==> config.mk <==
export PLATFORM = asap7
export DESIGN_NAME = pipe_stage_reg
export DESIGN_NICKNAME = d
export VERILOG_FILES = /design/src/rtl/osiris_pipe_pkg.sv /design/src/rtl/pipe_stage_reg_sat_counter.sv /design/src/rtl/pipe_stage_reg.sv
export SDC_FILE = /design/constraint.sdc
export NUM_CORES = 1
export LEC_CHECK = 0
export BUFFER_PORTS_ARGS = -buffer_cell BUFx2_ASAP7_75t_R
export CELL_PAD_IN_SITES_DETAIL_PLACEMENT = 2
export CELL_PAD_IN_SITES_GLOBAL_PLACEMENT = 2
export CORE_MARGIN = 0.5
export CORE_UTILIZATION = 34
export CORNER = BC
export CTS_BUF_LIST = BUFx8_ASAP7_75t_R
export CTS_CLUSTER_DIAMETER = 20
export CTS_CLUSTER_SIZE = 30
export DETAILED_ROUTE_END_ITERATION = 10
export PLACE_DENSITY = 0.85
export SYNTH_ARGS = -nofsm -noshare
export SYNTH_HDL_FRONTEND = slang
export SYNTH_SLANG_ARGS = --single-unit
==> constraint.sdc <==
# times in ps, capacitances in fF
create_clock -name clk -period 180 [get_ports clk]
set_input_delay 36 -clock clk [delete_from_list [all_inputs] [get_ports clk]]
set_output_delay 36 -clock clk [all_outputs]
set_load 5 [all_outputs]
==> src/rtl/osiris_pipe_pkg.sv <==
// Shared pipeline definitions: stage occupancy states and the default
// width of the control field carried in the low bits of a stage payload.
package osiris_pipe_pkg;

   typedef enum logic [1:0] {
      EMPTY = 2'd0,
      ONE   = 2'd1,
      FULL  = 2'd2
   } stage_state_e;

   localparam int unsigned CTRL_WIDTH_DEF = 4;

endpackage

==> src/rtl/pipe_stage_reg_sat_counter.sv <==
// sat_counter: event counter that sticks at all-ones, cleared by rst.
module sat_counter #(
   parameter int unsigned WIDTH = 16
) (
   input  logic             clk,
   input  logic             rst,
   input  logic             i_inc,
   output logic [WIDTH-1:0] o_cnt
);

   logic [WIDTH-1:0] cnt_q;

   // Count qualifying cycles, holding once the counter is saturated.
   always_ff @(posedge clk) begin
      if (rst) begin
         cnt_q <= '0;
      end else if (i_inc && (cnt_q != '1)) begin
         cnt_q <= cnt_q + WIDTH'(1);
      end
   end

   assign o_cnt = cnt_q;

endmodule

==> src/rtl/pipe_stage_reg.sv <==
// pipe_stage_reg: pipeline stage register built as a 2-entry skid buffer.
// o_ready depends only on registered state (and rst), never on i_ready.
// Invalid slots present a zeroed control field; data bits hold their value.
// Optional statistics counters: define PIPE_STAGE_REG_STATS_EN.
module pipe_stage_reg
   import osiris_pipe_pkg::*;
#(
   parameter int unsigned PAYLOAD_WIDTH = 104,
   parameter int unsigned CTRL_WIDTH    = CTRL_WIDTH_DEF,
   parameter int unsigned CNT_WIDTH     = 16
) (
   input  logic                     clk,
   input  logic                     rst,
   input  logic                     i_valid,
   output logic                     o_ready,
   input  logic [PAYLOAD_WIDTH-1:0] i_payload,
   input  logic                     i_flush,
   output logic                     o_valid,
   input  logic                     i_ready,
   output logic [PAYLOAD_WIDTH-1:0] o_payload
`ifdef PIPE_STAGE_REG_STATS_EN
   ,
   output logic [CNT_WIDTH-1:0]     o_stall_cnt,
   output logic [CNT_WIDTH-1:0]     o_flush_cnt
`endif
);

   stage_state_e             state_q;
   logic [PAYLOAD_WIDTH-1:0] main_q;
   logic [PAYLOAD_WIDTH-1:0] skid_q;
   logic                     in_fire;
   logic                     out_fire;
   logic [CTRL_WIDTH-1:0]    ctrl_out;

   assign o_ready  = (state_q != FULL) && !rst;
   assign o_valid  = (state_q != EMPTY);
   assign in_fire  = i_valid && o_ready;
   assign out_fire = o_valid && i_ready;

   // Bubble slots must never carry asserted write-enable control bits.
   assign ctrl_out  = o_valid ? main_q[CTRL_WIDTH-1:0] : '0;
   assign o_payload = {main_q[PAYLOAD_WIDTH-1:CTRL_WIDTH], ctrl_out};

   // Occupancy FSM with main/skid storage; rst, then flush, take priority.
   always_ff @(posedge clk) begin
      if (rst) begin
         state_q <= EMPTY;
         main_q  <= '0;
         skid_q  <= '0;
      end else if (i_flush) begin
         state_q <= EMPTY;
      end else begin
         unique case (state_q)
            EMPTY: begin
               if (in_fire) begin
                  main_q  <= i_payload;
                  state_q <= ONE;
               end
            end
            ONE: begin
               if (in_fire && out_fire) begin
                  main_q <= i_payload;
               end else if (in_fire) begin
                  skid_q  <= i_payload;
                  state_q <= FULL;
               end else if (out_fire) begin
                  state_q <= EMPTY;
               end
            end
            FULL: begin
               // o_ready is low here, so the only event is a drain into main.
               if (out_fire) begin
                  main_q  <= skid_q;
                  state_q <= ONE;
               end
            end
            default: state_q <= EMPTY;
         endcase
      end
   end

`ifdef PIPE_STAGE_REG_STATS_EN
   logic stall_inc;
   logic flush_inc;

   assign stall_inc = o_valid && !i_ready;
   assign flush_inc = i_flush && (state_q != EMPTY);

   sat_counter #(.WIDTH(CNT_WIDTH)) u_stall_cnt (
      .clk   (clk),
      .rst   (rst),
      .i_inc (stall_inc),
      .o_cnt (o_stall_cnt)
   );

   sat_counter #(.WIDTH(CNT_WIDTH)) u_flush_cnt (
      .clk   (clk),
      .rst   (rst),
      .i_inc (flush_inc),
      .o_cnt (o_flush_cnt)
   );
`endif

endmodule

==> asap7_excerpts/config.mk <==
# Excerpt of asap7/config.mk
# The design's config.mk overrides what is set with ?=.
export DONT_USE_CELLS          = *x1p*_ASAP7* *xp*_ASAP7*
export DONT_USE_CELLS          += SDF* ICG*
export IO_PLACER_H             ?= M4
export IO_PLACER_V             ?= M5
export MIN_ROUTING_LAYER       ?= M2
export MIN_CLK_ROUTING_LAYER   ?= M4
export MAX_ROUTING_LAYER       ?= M7
==> asap7_excerpts/tech.lef <==
# Excerpt of asap7/lef/asap7_tech_1x_201209.lef
LAYER M2
  TYPE ROUTING ;
  DIRECTION HORIZONTAL ;
  WIDTH 0.018 ;
  PITCH 0.045 0.036 ;
END M2
LAYER M3
  TYPE ROUTING ;
  DIRECTION VERTICAL ;
  PITCH 0.036 ;
  WIDTH 0.018 ;
END M3
LAYER M4
  TYPE ROUTING ;
  DIRECTION HORIZONTAL ;
  PITCH 0.048 ;
  WIDTH 0.024 ;
END M4
LAYER M5
  TYPE ROUTING ;
  DIRECTION VERTICAL ;
  PITCH 0.048 ;
  WIDTH 0.024 ;
END M5
LAYER M6
  TYPE ROUTING ;
  DIRECTION HORIZONTAL ;
  PITCH 0.064 ;
  WIDTH 0.032 ;
END M6
LAYER M7
  TYPE ROUTING ;
  DIRECTION VERTICAL ;
  PITCH 0.064 ;
  WIDTH 0.032 ;
  TYPE ROUTING ;
  DIRECTION VERTICAL ;
END M7
# Excerpt of asap7/lef/asap7sc7p5t_28_R_1x_220121a.lef
SITE asap7sc7p5t
  CLASS CORE ;
  SIZE 0.054 BY 0.270 ;
END asap7sc7p5t
==> asap7_excerpts/setRC.tcl <==
# Excerpt of asap7/setRC.tcl
# kohm/um and fF/um, for estimates until the routed wires are extracted.
set_layer_rc -layer M2 -resistance 4.62311E-02 -capacitance 1.84542E-01
set_layer_rc -layer M3 -resistance 3.63251E-02 -capacitance 1.53955E-01
set_layer_rc -layer M4 -resistance 2.03083E-02 -capacitance 1.89434E-01
set_layer_rc -layer M5 -resistance 1.93005E-02 -capacitance 1.71593E-01
set_layer_rc -layer M6 -resistance 1.18619E-02 -capacitance 1.76146E-01
set_layer_rc -layer M7 -resistance 1.25311E-02 -capacitance 1.47030E-01
set_wire_rc -signal -resistance 3.23151E-02 -capacitance 1.73323E-01
set_wire_rc -clock -resistance 5.13971E-02 -capacitance 1.44549E-01
==> asap7_excerpts/cells.lib <==
/* Excerpt of the cell library that the flow read, with its values unchanged. It holds, for a
   selection of cell families, the type with the most total area after synthesis of run 1. It also
   covers part of the worst setup path after synthesis of run 1. Some of that path's arcs have their
   delay table, in full. Where several tables fit an arc's edges, the slowest sets its delay; tables
   that set no delay on this path are left out. The other tables are samples, cut to their first
   index points. All files have the units and conditions of the first. Other cells, attributes and
   tables are omitted. */
/* asap7/lib/NLDM/asap7sc7p5t_AO_RVT_FF_nldm_211120.lib.gz */
library (asap7sc7p5t_AO_RVT_FF_nldm_211120) {
  delay_model : table_lookup;
  capacitive_load_unit (1,ff);
  leakage_power_unit : "1pW";
  time_unit : "1ps";
  voltage_unit : "1V";
  nom_temperature : 0;
  nom_voltage : 0.77;
  operating_conditions (PVT_0P77V_0C) {
    process : 1;
    temperature : 0;
    voltage : 0.77;
  }
  lu_table_template (delay_template_7x7_x1) {
    variable_1 : input_net_transition;
    variable_2 : total_output_net_capacitance;
  }
  cell (AOI221x1_ASAP7_75t_R) {
    area : 0.20412;
    leakage_power () {
      value : 61.2019;
    }
    pin (Y) {
      direction : output;
      function : "(!A1 * !B1 * !C) + (!A1 * !B2 * !C) + (!A2 * !B1 * !C) + (!A2 * !B2 * !C)";
      timing () {
        related_pin : "B1";
        timing_sense : negative_unate;
        timing_type : combinational;
        when : "(A1 * !A2 * B2 * !C)";
        cell_rise (delay_template_7x7_x1) {
          index_1 ("5, 10, 20, 40, 80, 160, 320");
          index_2 ("0.72, 1.44, 2.88, 5.76, 11.52, 23.04, 46.08");
          values ( \
            "9.53619, 12.3311, 17.825, 28.721, 50.4364, 93.8183, 180.602", \
            "10.6883, 13.521, 19.0376, 29.9566, 51.6873, 95.074, 181.852", \
            "12.5354, 15.7344, 21.3825, 32.3449, 54.0567, 97.5493, 184.264", \
            "15.1221, 18.9348, 25.5166, 37.1436, 58.953, 102.34, 189.198", \
            "18.5465, 23.4652, 31.52, 45.2194, 68.6079, 112.186, 198.767", \
            "22.8264, 29.086, 39.6452, 56.8655, 84.7131, 131.614, 218.529", \
            "28.2303, 36.4586, 50.1215, 72.3185, 107.282, 162.604, 256.908" \
          );
        }
      }
    }
    pin (A1) {
      direction : input;
      capacitance : 0.975663;
      rise_capacitance : 0.958602;
      fall_capacitance : 0.975663;
    }
    pin (A2) {
      direction : input;
      capacitance : 0.929709;
      rise_capacitance : 0.919729;
      fall_capacitance : 0.929709;
    }
    pin (B1) {
      direction : input;
      capacitance : 0.978058;
      rise_capacitance : 0.962469;
      fall_capacitance : 0.978058;
    }
    pin (B2) {
      direction : input;
      capacitance : 0.937198;
      rise_capacitance : 0.927948;
      fall_capacitance : 0.937198;
    }
    pin (C) {
      direction : input;
      capacitance : 0.953341;
      rise_capacitance : 0.953341;
      fall_capacitance : 0.952166;
    }
  }
}
/* asap7/lib/NLDM/asap7sc7p5t_INVBUF_RVT_FF_nldm_220122.lib.gz */
library (asap7sc7p5t_INVBUF_RVT_FF_nldm_211120) {
  cell (BUFx2_ASAP7_75t_R) {
    area : 0.0729;
    leakage_power () {
      value : 86.9786;
    }
    pin (Y) {
      direction : output;
      function : "A";
    }
    pin (A) {
      direction : input;
      capacitance : 0.577042;
      rise_capacitance : 0.577042;
      fall_capacitance : 0.576706;
    }
  }
}
/* asap7/lib/NLDM/asap7sc7p5t_OA_RVT_FF_nldm_211120.lib.gz */
library (asap7sc7p5t_OA_RVT_FF_nldm_211120) {
  cell (OA211x2_ASAP7_75t_R) {
    area : 0.11664;
    leakage_power () {
      value : 109.87;
    }
    pin (Y) {
      direction : output;
      function : "(A1 * B * C) + (A2 * B * C)";
    }
    pin (A1) {
      direction : input;
      capacitance : 0.541166;
      rise_capacitance : 0.536639;
      fall_capacitance : 0.541166;
    }
    pin (A2) {
      direction : input;
      capacitance : 0.570419;
      rise_capacitance : 0.570067;
      fall_capacitance : 0.570419;
    }
    pin (B) {
      direction : input;
      capacitance : 0.437017;
      rise_capacitance : 0.437017;
      fall_capacitance : 0.430291;
    }
    pin (C) {
      direction : input;
      capacitance : 0.447261;
      rise_capacitance : 0.447261;
      fall_capacitance : 0.439142;
    }
  }
}
/* asap7/lib/NLDM/asap7sc7p5t_SIMPLE_RVT_FF_nldm_211120.lib.gz */
library (asap7sc7p5t_SIMPLE_RVT_FF_nldm_250407) {
  lu_table_template (delay_template_7x7) {
    variable_1 : input_net_transition;
    variable_2 : total_output_net_capacitance;
  }
  cell (AND3x1_ASAP7_75t_R) {
    area : 0.08748;
    cell_leakage_power : 64.4823;
    leakage_power () {
      value : 64.4823;
    }
    pin (Y) {
      direction : output;
      function : "(A * B * C)";
    }
    pin (A) {
      direction : input;
      capacitance : 0.653322;
      rise_capacitance : 0.652422;
      fall_capacitance : 0.653322;
    }
    pin (B) {
      direction : input;
      capacitance : 0.612447;
      rise_capacitance : 0.612447;
      fall_capacitance : 0.601276;
    }
    pin (C) {
      direction : input;
      capacitance : 0.645417;
      rise_capacitance : 0.645417;
      fall_capacitance : 0.633478;
    }
  }
  cell (OR5x1_ASAP7_75t_R) {
    area : 0.11664;
    pin (Y) {
      direction : output;
      function : "(A) + (B) + (C) + (D) + (E)";
      timing () {
        related_pin : "A";
        timing_sense : positive_unate;
        timing_type : combinational;
        cell_fall (delay_template_7x7) {
          index_1 ("5, 10, 20, 40, 80, 160, 320");
          index_2 ("0.72, 1.44, 2.88, 5.76, 11.52, 23.04, 46.08");
          values ( \
            "24.8194, 27.9999, 33.1568, 41.6579, 56.3827, 83.6684, 137.092", \
            "25.8202, 29.002, 34.1527, 42.6577, 57.3906, 84.6676, 138.089", \
            "28.3299, 31.511, 36.6507, 45.1517, 59.8698, 87.1713, 140.596", \
            "33.325, 36.5633, 41.723, 50.2192, 64.9971, 92.2677, 145.692", \
            "40.8286, 43.9722, 49.1674, 57.8134, 72.8704, 100.342, 153.745", \
            "52.126, 55.4229, 60.6812, 69.2225, 84.1494, 111.89, 165.642", \
            "69.5679, 73.1669, 78.7508, 87.554, 102.501, 129.991, 183.79" \
          );
        }
      }
    }
    pin (A) {
      direction : input;
      capacitance : 0.56734;
      rise_capacitance : 0.56734;
      fall_capacitance : 0.565436;
    }
    pin (B) {
      direction : input;
      capacitance : 0.522478;
      rise_capacitance : 0.511084;
      fall_capacitance : 0.522478;
    }
    pin (C) {
      direction : input;
      capacitance : 0.520474;
      rise_capacitance : 0.508527;
      fall_capacitance : 0.520474;
    }
    pin (D) {
      direction : input;
      capacitance : 0.52088;
      rise_capacitance : 0.508005;
      fall_capacitance : 0.52088;
    }
    pin (E) {
      direction : input;
      capacitance : 0.561649;
      rise_capacitance : 0.547954;
      fall_capacitance : 0.561649;
    }
  }
}
/* asap7/lib/NLDM/asap7sc7p5t_SEQ_RVT_FF_nldm_220123.lib */
library (asap7sc7p5t_SEQ_RVT_FF_nldm_220123) {
  lu_table_template (delay_template_7x7) {
    variable_1 : input_net_transition;
    variable_2 : total_output_net_capacitance;
  }
  power_lut_template (passive_power_template_7x1) {
    variable_1 : input_transition_time;
  }
  cell (DFFHQNx1_ASAP7_75t_R) {
    area : 0.2916;
    leakage_power () {
      value : 150.698;
    }
    pin (QN) {
      direction : output;
      function : "IQN";
      timing () {
        related_pin : "CLK";
        timing_sense : non_unate;
        timing_type : rising_edge;
        cell_rise (delay_template_7x7) {
          index_1 ("5, 10, 20, 40, 80, 160, 320");
          index_2 ("0.72, 1.44, 2.88, 5.76, 11.52, 23.04, 46.08");
          values ( \
            "33.7549, 37.0862, 42.5329, 51.6495, 67.6078, 98.0141, 158.312", \
            "35.3278, 38.6193, 44.0722, 53.2093, 69.1807, 99.5755, 159.863", \
            "37.8917, 41.225, 46.6707, 55.7888, 71.7458, 102.15, 162.447", \
            "41.5975, 44.9369, 50.3807, 59.4977, 75.4545, 105.863, 166.15", \
            "46.4214, 49.7606, 55.2055, 64.3239, 80.2705, 110.691, 170.977", \
            "52.6827, 56.0193, 61.4665, 70.5944, 86.5556, 116.977, 177.287", \
            "60.1412, 63.481, 68.9239, 78.0464, 94.0076, 124.42, 184.711" \
          );
        }
      }
    }
    pin (CLK) {
      direction : input;
      capacitance : 0.52201;
      rise_capacitance : 0.517449;
      fall_capacitance : 0.52201;
      internal_power () {
        when : "(!D * !QN)";
        fall_power (passive_power_template_7x1) {
          index_1 ("5, 10");
          values ( \
            "0.729938, 0.724046" \
          );
        }
      }
    }
    pin (D) {
      direction : input;
      capacitance : 0.62135;
      rise_capacitance : 0.62135;
      fall_capacitance : 0.619256;
    }
    ff (IQN,IQNN) {
      clocked_on : "CLK";
      next_state : "!D";
    }
  }
}
# ---- The excerpt's cells in the synthesized netlist of run 1
# cell n area_um2
set synth_cells_by_type {}
lappend synth_cells_by_type {DFFHQNx1 210 61.236}
lappend synth_cells_by_type {AOI221x1 100 20.412}
lappend synth_cells_by_type {AND3x1 201 17.583}
lappend synth_cells_by_type {BUFx2 204 14.872}
lappend synth_cells_by_type {OA211x2 108 12.597}
lappend synth_cells_by_type {OR5x1 2 0.233}
lappend synth_cells_by_type {{other types (14)} 471 33.636}
lappend synth_cells_by_type {{all cells} 1296 160.570}

# ---- Slew, load and delay along the worst setup path after synthesis of run 1
# No wires, ideal clock.
dict set report synth_launch {
  path_type {reg2reg}
  launch_clock_arrival_ps 0.0
}
# cell pins edge_in_out input_slew_ps load_cap_fF arc_delay_ps t_out_ps
set synth_path_arcs {}
lappend synth_path_arcs {DFFHQNx1 CLK->QN rise->rise 0.0 4.23 45.3 45.3}
lappend synth_path_arcs {INVx2 A->Y rise->fall 33.4 5.07 15.7 61.0}
lappend synth_path_arcs {OR5x1 A->Y fall->fall 19.6 0.69 28.1 89.1}
lappend synth_path_arcs {BUFx3 A->Y fall->fall 11.2 4.27 17.1 106.2}
lappend synth_path_arcs {BUFx3 A->Y fall->fall 10.4 6.47 18.8 125.0}
lappend synth_path_arcs {BUFx3 A->Y fall->fall 13.9 9.78 22.7 147.7}
lappend synth_path_arcs {AOI221x1 B1->Y fall->rise 19.2 0.65 12.1 159.8}
lappend synth_path_arcs {OA21x2 A2->Y rise->rise 16.7 0.62 17.0 176.7}
dict set report synth_path_end {
  arrival_time_ps 176.7
  required_ps 164.9
  path_slack_ps -11.8
}

==> flow_metrics.py, run 1 <==
metrics = {
    "logic_synthesis": {
        "yosysSeqAreaShare": 0.381,
        "synth_cells": 1296,
        "ys_types": 20,
        "synth-warning-count": 1,
        "syn-num-nets": 1405,
        "synth_area_per_cell_um2": 0.124,
        "ys_ff_latch": 210,
        "netlist_area_um2": 161,
    },
    "power": {
        "irDropWorstVdd_v": 0.00893,
        "p_per_area_nw_per_um2": 15900,
        "leakage_nw": 148,
        "p_total_w": 0.00321,
    },
    "clocking": {
        "root_buffer": "BUFx8",
        "cts.sinks": 210,
        "cts_made_buffers": 10,
        "clockBufferDepth": 3,
        "clock_latency_ps": 64,
        "cts.clk_slew.worst_paths_ps": 30,
        "h-tree-depth": 1,
        "cts_tree": "built",
    },
    "floorplanning": {
        "start_util": 0.343,
        "coreArea_um2": 468,
        "io_pins": 215,
        "num_rows": 80,
        "die_h_um": 22.7,
        "fp.dieArea_um2": 517,
        "die_width_um": 22.7,
    },
    "finish": {
        "drive_gt1_frac": 0.512,
        "fin_nets": 1643,
        "stdcell_count": 1694,
        "area_delta_synth_final_pct": 25.5,
        "fin_area_um2": 201,
        "antennaDiodeCount": 0,
        "final_common_cell": "BUFx2",
        "nFillCells": 2817,
        "final_cell_mix": "314 x BUFx2, 213 x INVx1, 208 x DFFHQNx1",
    },
    "sta": {
        "finalSetupViolations": 214,
        "fin_tns_setup_ps": -5623,
        "hold_viol": 0,
        "max_freq_mhz": 4600,
        "maxSlewHeadroom": 0.708,
        "worst_pin_slew_ps": 93.3,
        "min_period_ps": 218,
        "rsz0062_at_grt": "yes",
        "slew_violations": 0,
        "fin_crit_sh": 1.21,
        "worst_slack_ps": -37.6,
        "skew_ps": 5.60,
    },
    "route": {
        "ant_nets": 0,
        "vias": 12714,
        "drt_iter0_drc": 183,
        "via_per_inst": 7.51,
        "dr.pass1.iters": 4,
        "wl_mm": 4.61,
        "wl_per_cell_um": 2.72,
        "drc": 0,
    },
    "setup_path": {
        "critPathMaxStageDelay_ps": 50,
        "reg2reg_to": "main_q[45]",
        "cp_max_fo": 17,
        "rrSetupSlack_ps": -38,
        "r2r_cells": 7,
        "end_kind": "flop",
        "cp_data_required_time_ps": 234,
        "critPathSlowestCell": "DFFHQNx2",
        "worstPathArrival_ps": 271,
        "path_class": "flop to flop",
        "worstSetupStartpointType": "flop",
        "path_cells": "BUFx3 > NOR2x1 > OR5x2 > BUFx6f > BUFx12f > AOI221x1 > OA21x2",
        "reg2reg_from": "state_q[0]",
    },
    "placed_design": {
        "placed_area_um2": 175,
        "dp_hpwl_mm": 2.71,
        "globalplace.congestion": 0.529,
        "portBuffers": 214,
        "place_ws_ps": -18.7,
        "place_inst": 1530,
    },
    "global_route": {
        "grt_use_total": 0.105,
        "grt.overflow.total": 0,
        "grt_pass1_wl_mm": 7.00,
        "grt_pass1_vias": 12631,
        "grt_max_degree": 56,
    },
    "worst_hold_path": {
        "hold_depth": 3,
        "min_path_type": "input pin to flop",
        "worstHoldEndpoint": "skid_q[68]",
        "hp-start": "i_payload[68]",
    },
    "status": {
        "violations": "negative setup slack",
        "outcome": "finished, violations left",
    },
    "job": {
        "cap_violations": 0,
    },
}
[worst max-delay path by stage]
stage	startpoint	endpoint
after floorplan	state_q[1]	skid_q[96]
after global placement	state_q[0]	o_ready
after detailed placement	i_ready	main_q[17]
after CTS	state_q[1]	o_ready
after global routing	state_q[1]	o_ready
final	state_q[0]	main_q[45]
[critical path: cells and delay by family, from the launching register on]
family          cells  cell delay, ps
flops               1              50
buf+inv             3              61
simple gates        2              58
compound gates      2              30
[cells by family after synthesis]
group                  count (synthesis)  share of synthesized area
AO/OA/AOI/OAI                        320                      0.276
AND/OR/NAND/NOR                      325                      0.178
buffers and inverters                441                      0.165
flip-flops                           210                      0.381
[routing by layer]
layer	global-route usage	wire, um	up-vias	part of all wire
M1	-	-	4769	-
M2	0.237	1770	7226	0.38
M3	0.236	2430	597	0.53
M4	0.0205	324	122	0.070
M5	0.0132	92	0	0.020
M6	0	0	0	0
M7	0	0	-	0
[synth_stat cells (all sizes together)]
cell / instances / area [um2]
OR4: 1 / 0.102
DFFHQN: 210 / 61.2
AND3: 201 / 17.6
BUF: 226 / 17.0
AND4: 5 / 0.510
AND2: 2 / 0.175
NAND2: 108 / 9.45
AO21: 9 / 0.787
OAI21: 2 / 0.233
NOR2: 5 / 0.437
OR5: 2 / 0.233
AOI221: 100 / 20.4
OA211: 108 / 12.6
OA21: 101 / 10.3
OR3: 1 / 0.0875
INV: 215 / 9.42
[through the flow]
step,utilization,hold WS [ps]
after floorplan,-,40.7
after global placement,0.374,55.3
after detailed placement,0.374,55.7
after CTS,0.422,1.53
after global routing,0.431,0.592
final,0.431,2.68
[flip-flops by register name, indices dropped and copies added, names as in the netlist]
register,count
main_q,104
skid_q,104
state_q,2
[power by group]
part           internal (W)  total (W)  switching, W
Sequential          0.00181    0.00183     0.0000198
Clock              0.000284   0.000827      0.000543
Combinational      0.000263   0.000552      0.000289
[final cells by class]
type	count	area, um2	area share
Multi-Input combinational cell	645	79.1	0.393
Timing Repair Buffer	452	45.0	0.223
Tap cell	160	4.67	0.0232
Inverter	215	9.48	0.0470
Clock inverter	1	0.0437	0.000217
Clock buffer	11	1.92	0.00955
Sequential cell	210	61.3	0.304
[repair_timing]
action	in CTS	in global routing
hold buffers	105	4
cloned	25	2
setup buffers	12	8
endpoints found under the hold margin	106	4
gates resized for setup	181	53
pin swaps	48	24
endpoints found under the setup margin	214	218
Note: power is estimated with default switching activity, not from simulation.
==> inputs of run 2 (changes only) <==
--- a/config.mk
+++ b/config.mk
@@ -9,13 +9,13 @@
 export CELL_PAD_IN_SITES_DETAIL_PLACEMENT = 2
 export CELL_PAD_IN_SITES_GLOBAL_PLACEMENT = 2
 export CORE_MARGIN = 0.5
-export CORE_UTILIZATION = 34
+export CORE_UTILIZATION = 33
 export CORNER = BC
-export CTS_BUF_LIST = BUFx8_ASAP7_75t_R
 export CTS_CLUSTER_DIAMETER = 20
 export CTS_CLUSTER_SIZE = 30
 export DETAILED_ROUTE_END_ITERATION = 10
-export PLACE_DENSITY = 0.85
+export PLACE_DENSITY = 0.83
+export REMOVE_ABC_BUFFERS = 1
 export SYNTH_ARGS = -nofsm -noshare
 export SYNTH_HDL_FRONTEND = slang
 export SYNTH_SLANG_ARGS = --single-unit
==> flow_metrics.py, run 2 (synthesis gave the netlist of run 1 again) <==
metrics = {
    "finish": {
        "antennaDiodeCount": 0,
        "final_cell_mix": "314 x BUFx2, 211 x INVx1, 209 x DFFHQNx1",
        "largestRegisters": "main_q (104), skid_q (104), state_q (2)",
        "final_common_cell": "BUFx2",
        "stdcell_count": 1727,
        "nFillCells": 2851,
        "fin_area_um2": 206,
        "fin_nets": 1674,
        "drive_gt1_frac": 0.486,
        "area_delta_synth_final_pct": 28.6,
    },
    "setup_path": {
        "rrSetupSlack_ps": -40,
        "crit_family": "buffers and inverters",
        "cp.depth": 8,
        "critPathLaunch": "state_q[1]",
        "critPathMaxStageDelay_ps": 52,
        "worstSetupStartpointType": "flop",
        "worstPathArrival_ps": 272,
        "path_cells": "BUFx3 > BUFx6f > NAND2x2 > OR5x2 > BUFx6f > BUFx12f > NAND2x1 > OA211x2",
        "crit_buf_inv": 4,
        "cp_data_required_time_ps": 232,
        "reg2reg_to": "skid_q[48]",
        "end_kind": "flop",
        "cpMostUsedCell": "BUFx6f",
        "r2r_cells": 8,
        "cp-endpoint": "skid_q[48]",
        "cp_max_fo": 11,
        "reg2reg_from": "state_q[1]",
        "path_class": "flop to flop",
        "critPathSlowestCell": "OR5x2",
    },
    "clocking": {
        "root_buffer": "BUFx8",
        "cts.sinks": 210,
        "cts_tree": "built",
        "clockBufferDepth": 3,
        "cts_made_buffers": 10,
        "h-tree-depth": 1,
        "clock_latency_ps": 61,
        "cts.clk_slew.worst_paths_ps": 24,
    },
    "worst_hold_path": {
        "min_path_type": "input pin to flop",
    },
    "sta": {
        "maxSlewHeadroom": 0.708,
        "finalSetupViolations": 214,
        "rsz0062_at_grt": "yes",
        "worst_pin_slew_ps": 93.5,
        "hold_viol": 0,
        "min_period_ps": 220,
        "worst_slack_ps": -40.3,
        "slew_violations": 0,
        "fin_tns_setup_ps": -6366,
        "worst_hold_slack_ps": 3.95,
        "skew_ps": 5.48,
        "max_freq_mhz": 4540,
        "fin_crit_sh": 1.22,
    },
    "placed_design": {
        "dp_hpwl_mm": 2.68,
        "placed_area_um2": 174,
        "portBuffers": 214,
        "globalplace.congestion": 0.523,
        "place_inst": 1530,
    },
    "route": {
        "ant_nets": 0,
        "wl_per_cell_um": 2.84,
        "wl_mm": 4.91,
        "drc": 0,
        "via_per_inst": 7.59,
        "dr.pass1.iters": 4,
        "vias": 13110,
        "drt_iter0_drc": 212,
    },
    "global_route": {
        "grt_pass1_vias": 12897,
        "grt_pass1_wl_mm": 7.27,
        "grt_max_degree": 86,
        "grt_use_total": 0.106,
        "grt.overflow.total": 0,
    },
    "power": {
        "p_per_area_nw_per_um2": 16900,
        "p_total_w": 0.00348,
        "leakage_nw": 163,
        "irDropWorstVdd_v": 0.0109,
    },
    "floorplanning": {
        "fp.dieArea_um2": 532,
        "die_h_um": 23.1,
        "die_width_um": 23.1,
        "num_rows": 81,
        "start_util": 0.334,
        "io_pins": 215,
        "coreArea_um2": 481,
    },
    "job": {
        "cap_violations": 0,
    },
    "status": {
        "outcome": "finished, violations left",
        "violations": "negative setup slack",
    },
}
[run 2: changes by cell type in the layout (fill, tap and decap cells not counted), moves of 2 or more]
cell and change:
BUFx3 -4, NAND2x2 -59, NAND2x1 +59, BUFx16f +10, INVx1 -2, BUFx12f +16
BUFx6f +19, BUFx8 -8
[run 2: worst min-delay path by stage]
stage	start	endpoint	depth (start not counted)
2_1_floorplan	i_flush	state_q[0]	2
3_3_place_gp	skid_q[103]	skid_q[103]	2
3_5_place_dp	skid_q[103]	skid_q[103]	2
4_1_cts	i_payload[32]	skid_q[32]	3
5_1_grt	i_payload[56]	skid_q[56]	3
6_report	i_payload[21]	skid_q[21]	3
[run 2: report_power, final]
group	total, W	leakage, nW	internal (W)	switching [W]
clock network	0.00108	3.11	0.000492	0.000593
logic	0.000568	125	0.000274	0.000294
registers	0.00183	34.6	0.00181	0.0000179
[run 2: worst register-to-register path, stage delays in order, from the launching register on]
cell and delay, ps:
DFFHQNx1 41, BUFx3 17, BUFx6f 13, NAND2x2 7, OR5x2 53, BUFx6f 27, BUFx12f 21, NAND2x1 13
OA211x2 20
[run 2: routing by layer]
layer	vias to the layer above	routed length (um)	track usage
M6	0	0	0
M3	635	2490	0.231
M2	7503	2010	0.251
M1	4831	-	-
M4	141	304	0.0172
M7	-	0	0
M5	0	101	0.0149
[run 2: metrics by stage]
step                       util  setup slack [ps]
after CTS                 0.426             -38.9
after global placement    0.363             -19.0
after global routing      0.430             -45.5
after floorplan               -              -652
final                     0.430             -40.3
after detailed placement  0.363             -21.8
[run 2: cell type report]
| cell class | count | area, um2 | area share |
|---|---|---|---|
| tap | 162 | 4.72 | 0.0229 |
| multi-input combinational | 645 | 75.8 | 0.367 |
| sequential | 210 | 61.3 | 0.297 |
| timing repair buffer | 483 | 52.1 | 0.252 |
| clock buffer | 12 | 3.16 | 0.0153 |
| inverter | 215 | 9.51 | 0.0460 |
[run 2: what timing repair did]
action | in CTS | in global routing
setup endpoints to repair | 209 | 215
cloned | 57 | 8
setup buffers | 22 | 3
resized for setup | 234 | 54
endpoints found under the hold margin | 106 | 0
hold buffers | 105 | 0
pin swaps | 15 | 49
==> inputs of run 3 (changes only) <==
==> constraint.sdc (replaced) <==
# times in ps, capacitances in fF
create_clock -name clk -period 180 [get_ports clk]
set_input_delay 18 -clock clk [delete_from_list [all_inputs] [get_ports clk]]
set_output_delay 18 -clock clk [all_outputs]
set_load 5 [all_outputs]
==> flow_metrics.py, run 3 (synthesis gave the netlist of run 1 again) <==
metrics = {
    "status": {
        "outcome": "finished, violations left",
        "violations": "negative setup slack",
    },
    "setup_path": {
        "worstPathArrival_ps": 273,
        "cp_max_fo": 18,
        "path_class": "flop to flop",
        "cp_data_required_time_ps": 232,
        "end_kind": "flop",
        "worstSetupStartpointType": "flop",
    },
    "finish": {
        "drive_gt1_frac": 0.520,
        "nFillCells": 3036,
        "final_cell_mix": "490 x BUFx2, 212 x INVx1, 208 x DFFHQNx1",
        "largestRegisters": "main_q (104), skid_q (104), state_q (2)",
        "fin_area_um2": 210,
        "final_common_cell": "BUFx2",
        "utilization": 0.436,
        "area_delta_synth_final_pct": 30.5,
        "antennaDiodeCount": 0,
        "fin_nets": 1816,
        "seqCellArea_um2": 61.3,
        "multiInputGateArea_um2": 74.9,
    },
    "placed_design": {
        "portBuffers": 214,
        "globalplace.congestion": 0.532,
        "place_ws_ps": -18.7,
        "dp_hpwl_mm": 2.72,
        "placed_area_um2": 175,
    },
    "route": {
        "drt_iter0_drc": 219,
        "via_per_inst": 7.33,
        "drc": 0,
        "vias": 13697,
        "ant_nets": 0,
        "wl_per_cell_um": 2.74,
        "wl_mm": 5.13,
        "dr.pass1.iters": 4,
    },
    "sta": {
        "hold_viol": 0,
        "worst_slack_ps": -40.8,
        "max_freq_mhz": 4530,
        "skew_ps": 6.40,
        "rsz0062_at_grt": "yes",
        "maxSlewHeadroom": 0.639,
        "worst_pin_slew_ps": 115,
        "fin_crit_sh": 1.23,
        "finalSetupViolations": 214,
        "fin_tns_setup_ps": -5798,
        "min_period_ps": 221,
        "slew_violations": 0,
    },
    "floorplanning": {
        "coreArea_um2": 481,
        "io_pins": 215,
        "num_rows": 81,
        "die_width_um": 23.1,
        "fp.dieArea_um2": 532,
        "start_util": 0.334,
        "die_h_um": 23.1,
    },
    "power": {
        "leakage_nw": 151,
        "irDropWorstVdd_v": 0.0103,
        "p_total_w": 0.00355,
        "p_per_area_nw_per_um2": 16900,
    },
    "clocking": {
        "h-tree-depth": 1,
        "cts.clk_slew.worst_paths_ps": 22,
        "cts_made_buffers": 10,
        "root_buffer": "BUFx8",
        "clockBufferDepth": 3,
        "clock_latency_ps": 62,
        "cts_tree": "built",
        "cts.sinks": 210,
    },
    "job": {
        "cap_violations": 0,
    },
    "worst_hold_path": {
        "min_path_type": "input pin to flop",
    },
    "global_route": {
        "grt_max_degree": 57,
        "grt.overflow.total": 0,
        "grt_pass1_vias": 13354,
        "grt_use_total": 0.108,
        "grt_pass1_wl_mm": 7.43,
    },
}
## run 3: where the power goes
group / total [W] / switching (W) / internal (W)
Sequential: 0.00183 / 0.0000181 / 0.00181
Clock: 0.00109 / 0.000599 / 0.000492
Combinational: 0.000631 / 0.000314 / 0.000316
Total: 0.00355 / 0.000931 / 0.00262
## run 3: worst paths after layout
kind	depth (start not counted)	start	slack, ps	to
max reg2reg	7	state_q[0]	-41	main_q[40]
max	7	state_q[0]	-41	main_q[40]
min	4	i_payload[92]	1	skid_q[92]
min reg2reg	3	main_q[47]	56	main_q[47]
## run 3: metal layers
layer / vias up / wire, um / track usage
M7: - / 0 / 0
M6: 0 / 0 / 0
M5: 0 / 102 / 0.0146
M4: 144 / 317 / 0.0203
M3: 685 / 2750 / 0.247
M2: 7753 / 1960 / 0.238
M1: 5115 / - / -
## run 3: layout make-up
type | count | area share
flip-flops and latches | 210 | 0.292
well taps | 162 | 0.0225
repair buffers | 625 | 0.267
clock buffers | 12 | 0.0151
multi-input cells | 645 | 0.358
inverters | 215 | 0.0452
## run 3: timing repair
| item | CTS | global route |
|---|---|---|
| endpoints found under the hold margin | 206 | 6 |
| setup buffers | 10 | 9 |
| cloned | 9 | 18 |
| gates resized for setup | 61 | 78 |
| setup endpoints to repair | 215 | 215 |
| hold buffers | 274 | 6 |
| pin swaps | 2 | 36 |
## run 3: per-stage QoR
step / std cells / hold WS (ps)
4_1_cts: 1837 / 0.116
3_3_place_gp: 1532 / 41.8
6_report: 1869 / 1.25
3_5_place_dp: 1532 / 41.8
5_1_grt: 1869 / -0.642
2_1_floorplan: 1070 / 22.7
## run 3: critical path, cell delays in order, from the launching register on
cell,delay (ps)
DFFHQNx2,47
BUFx6f,16
NOR2x1,8
OR5x2,43
BUFx6f,18
BUFx6f,28
AOI221x1,13
OA21x2,18
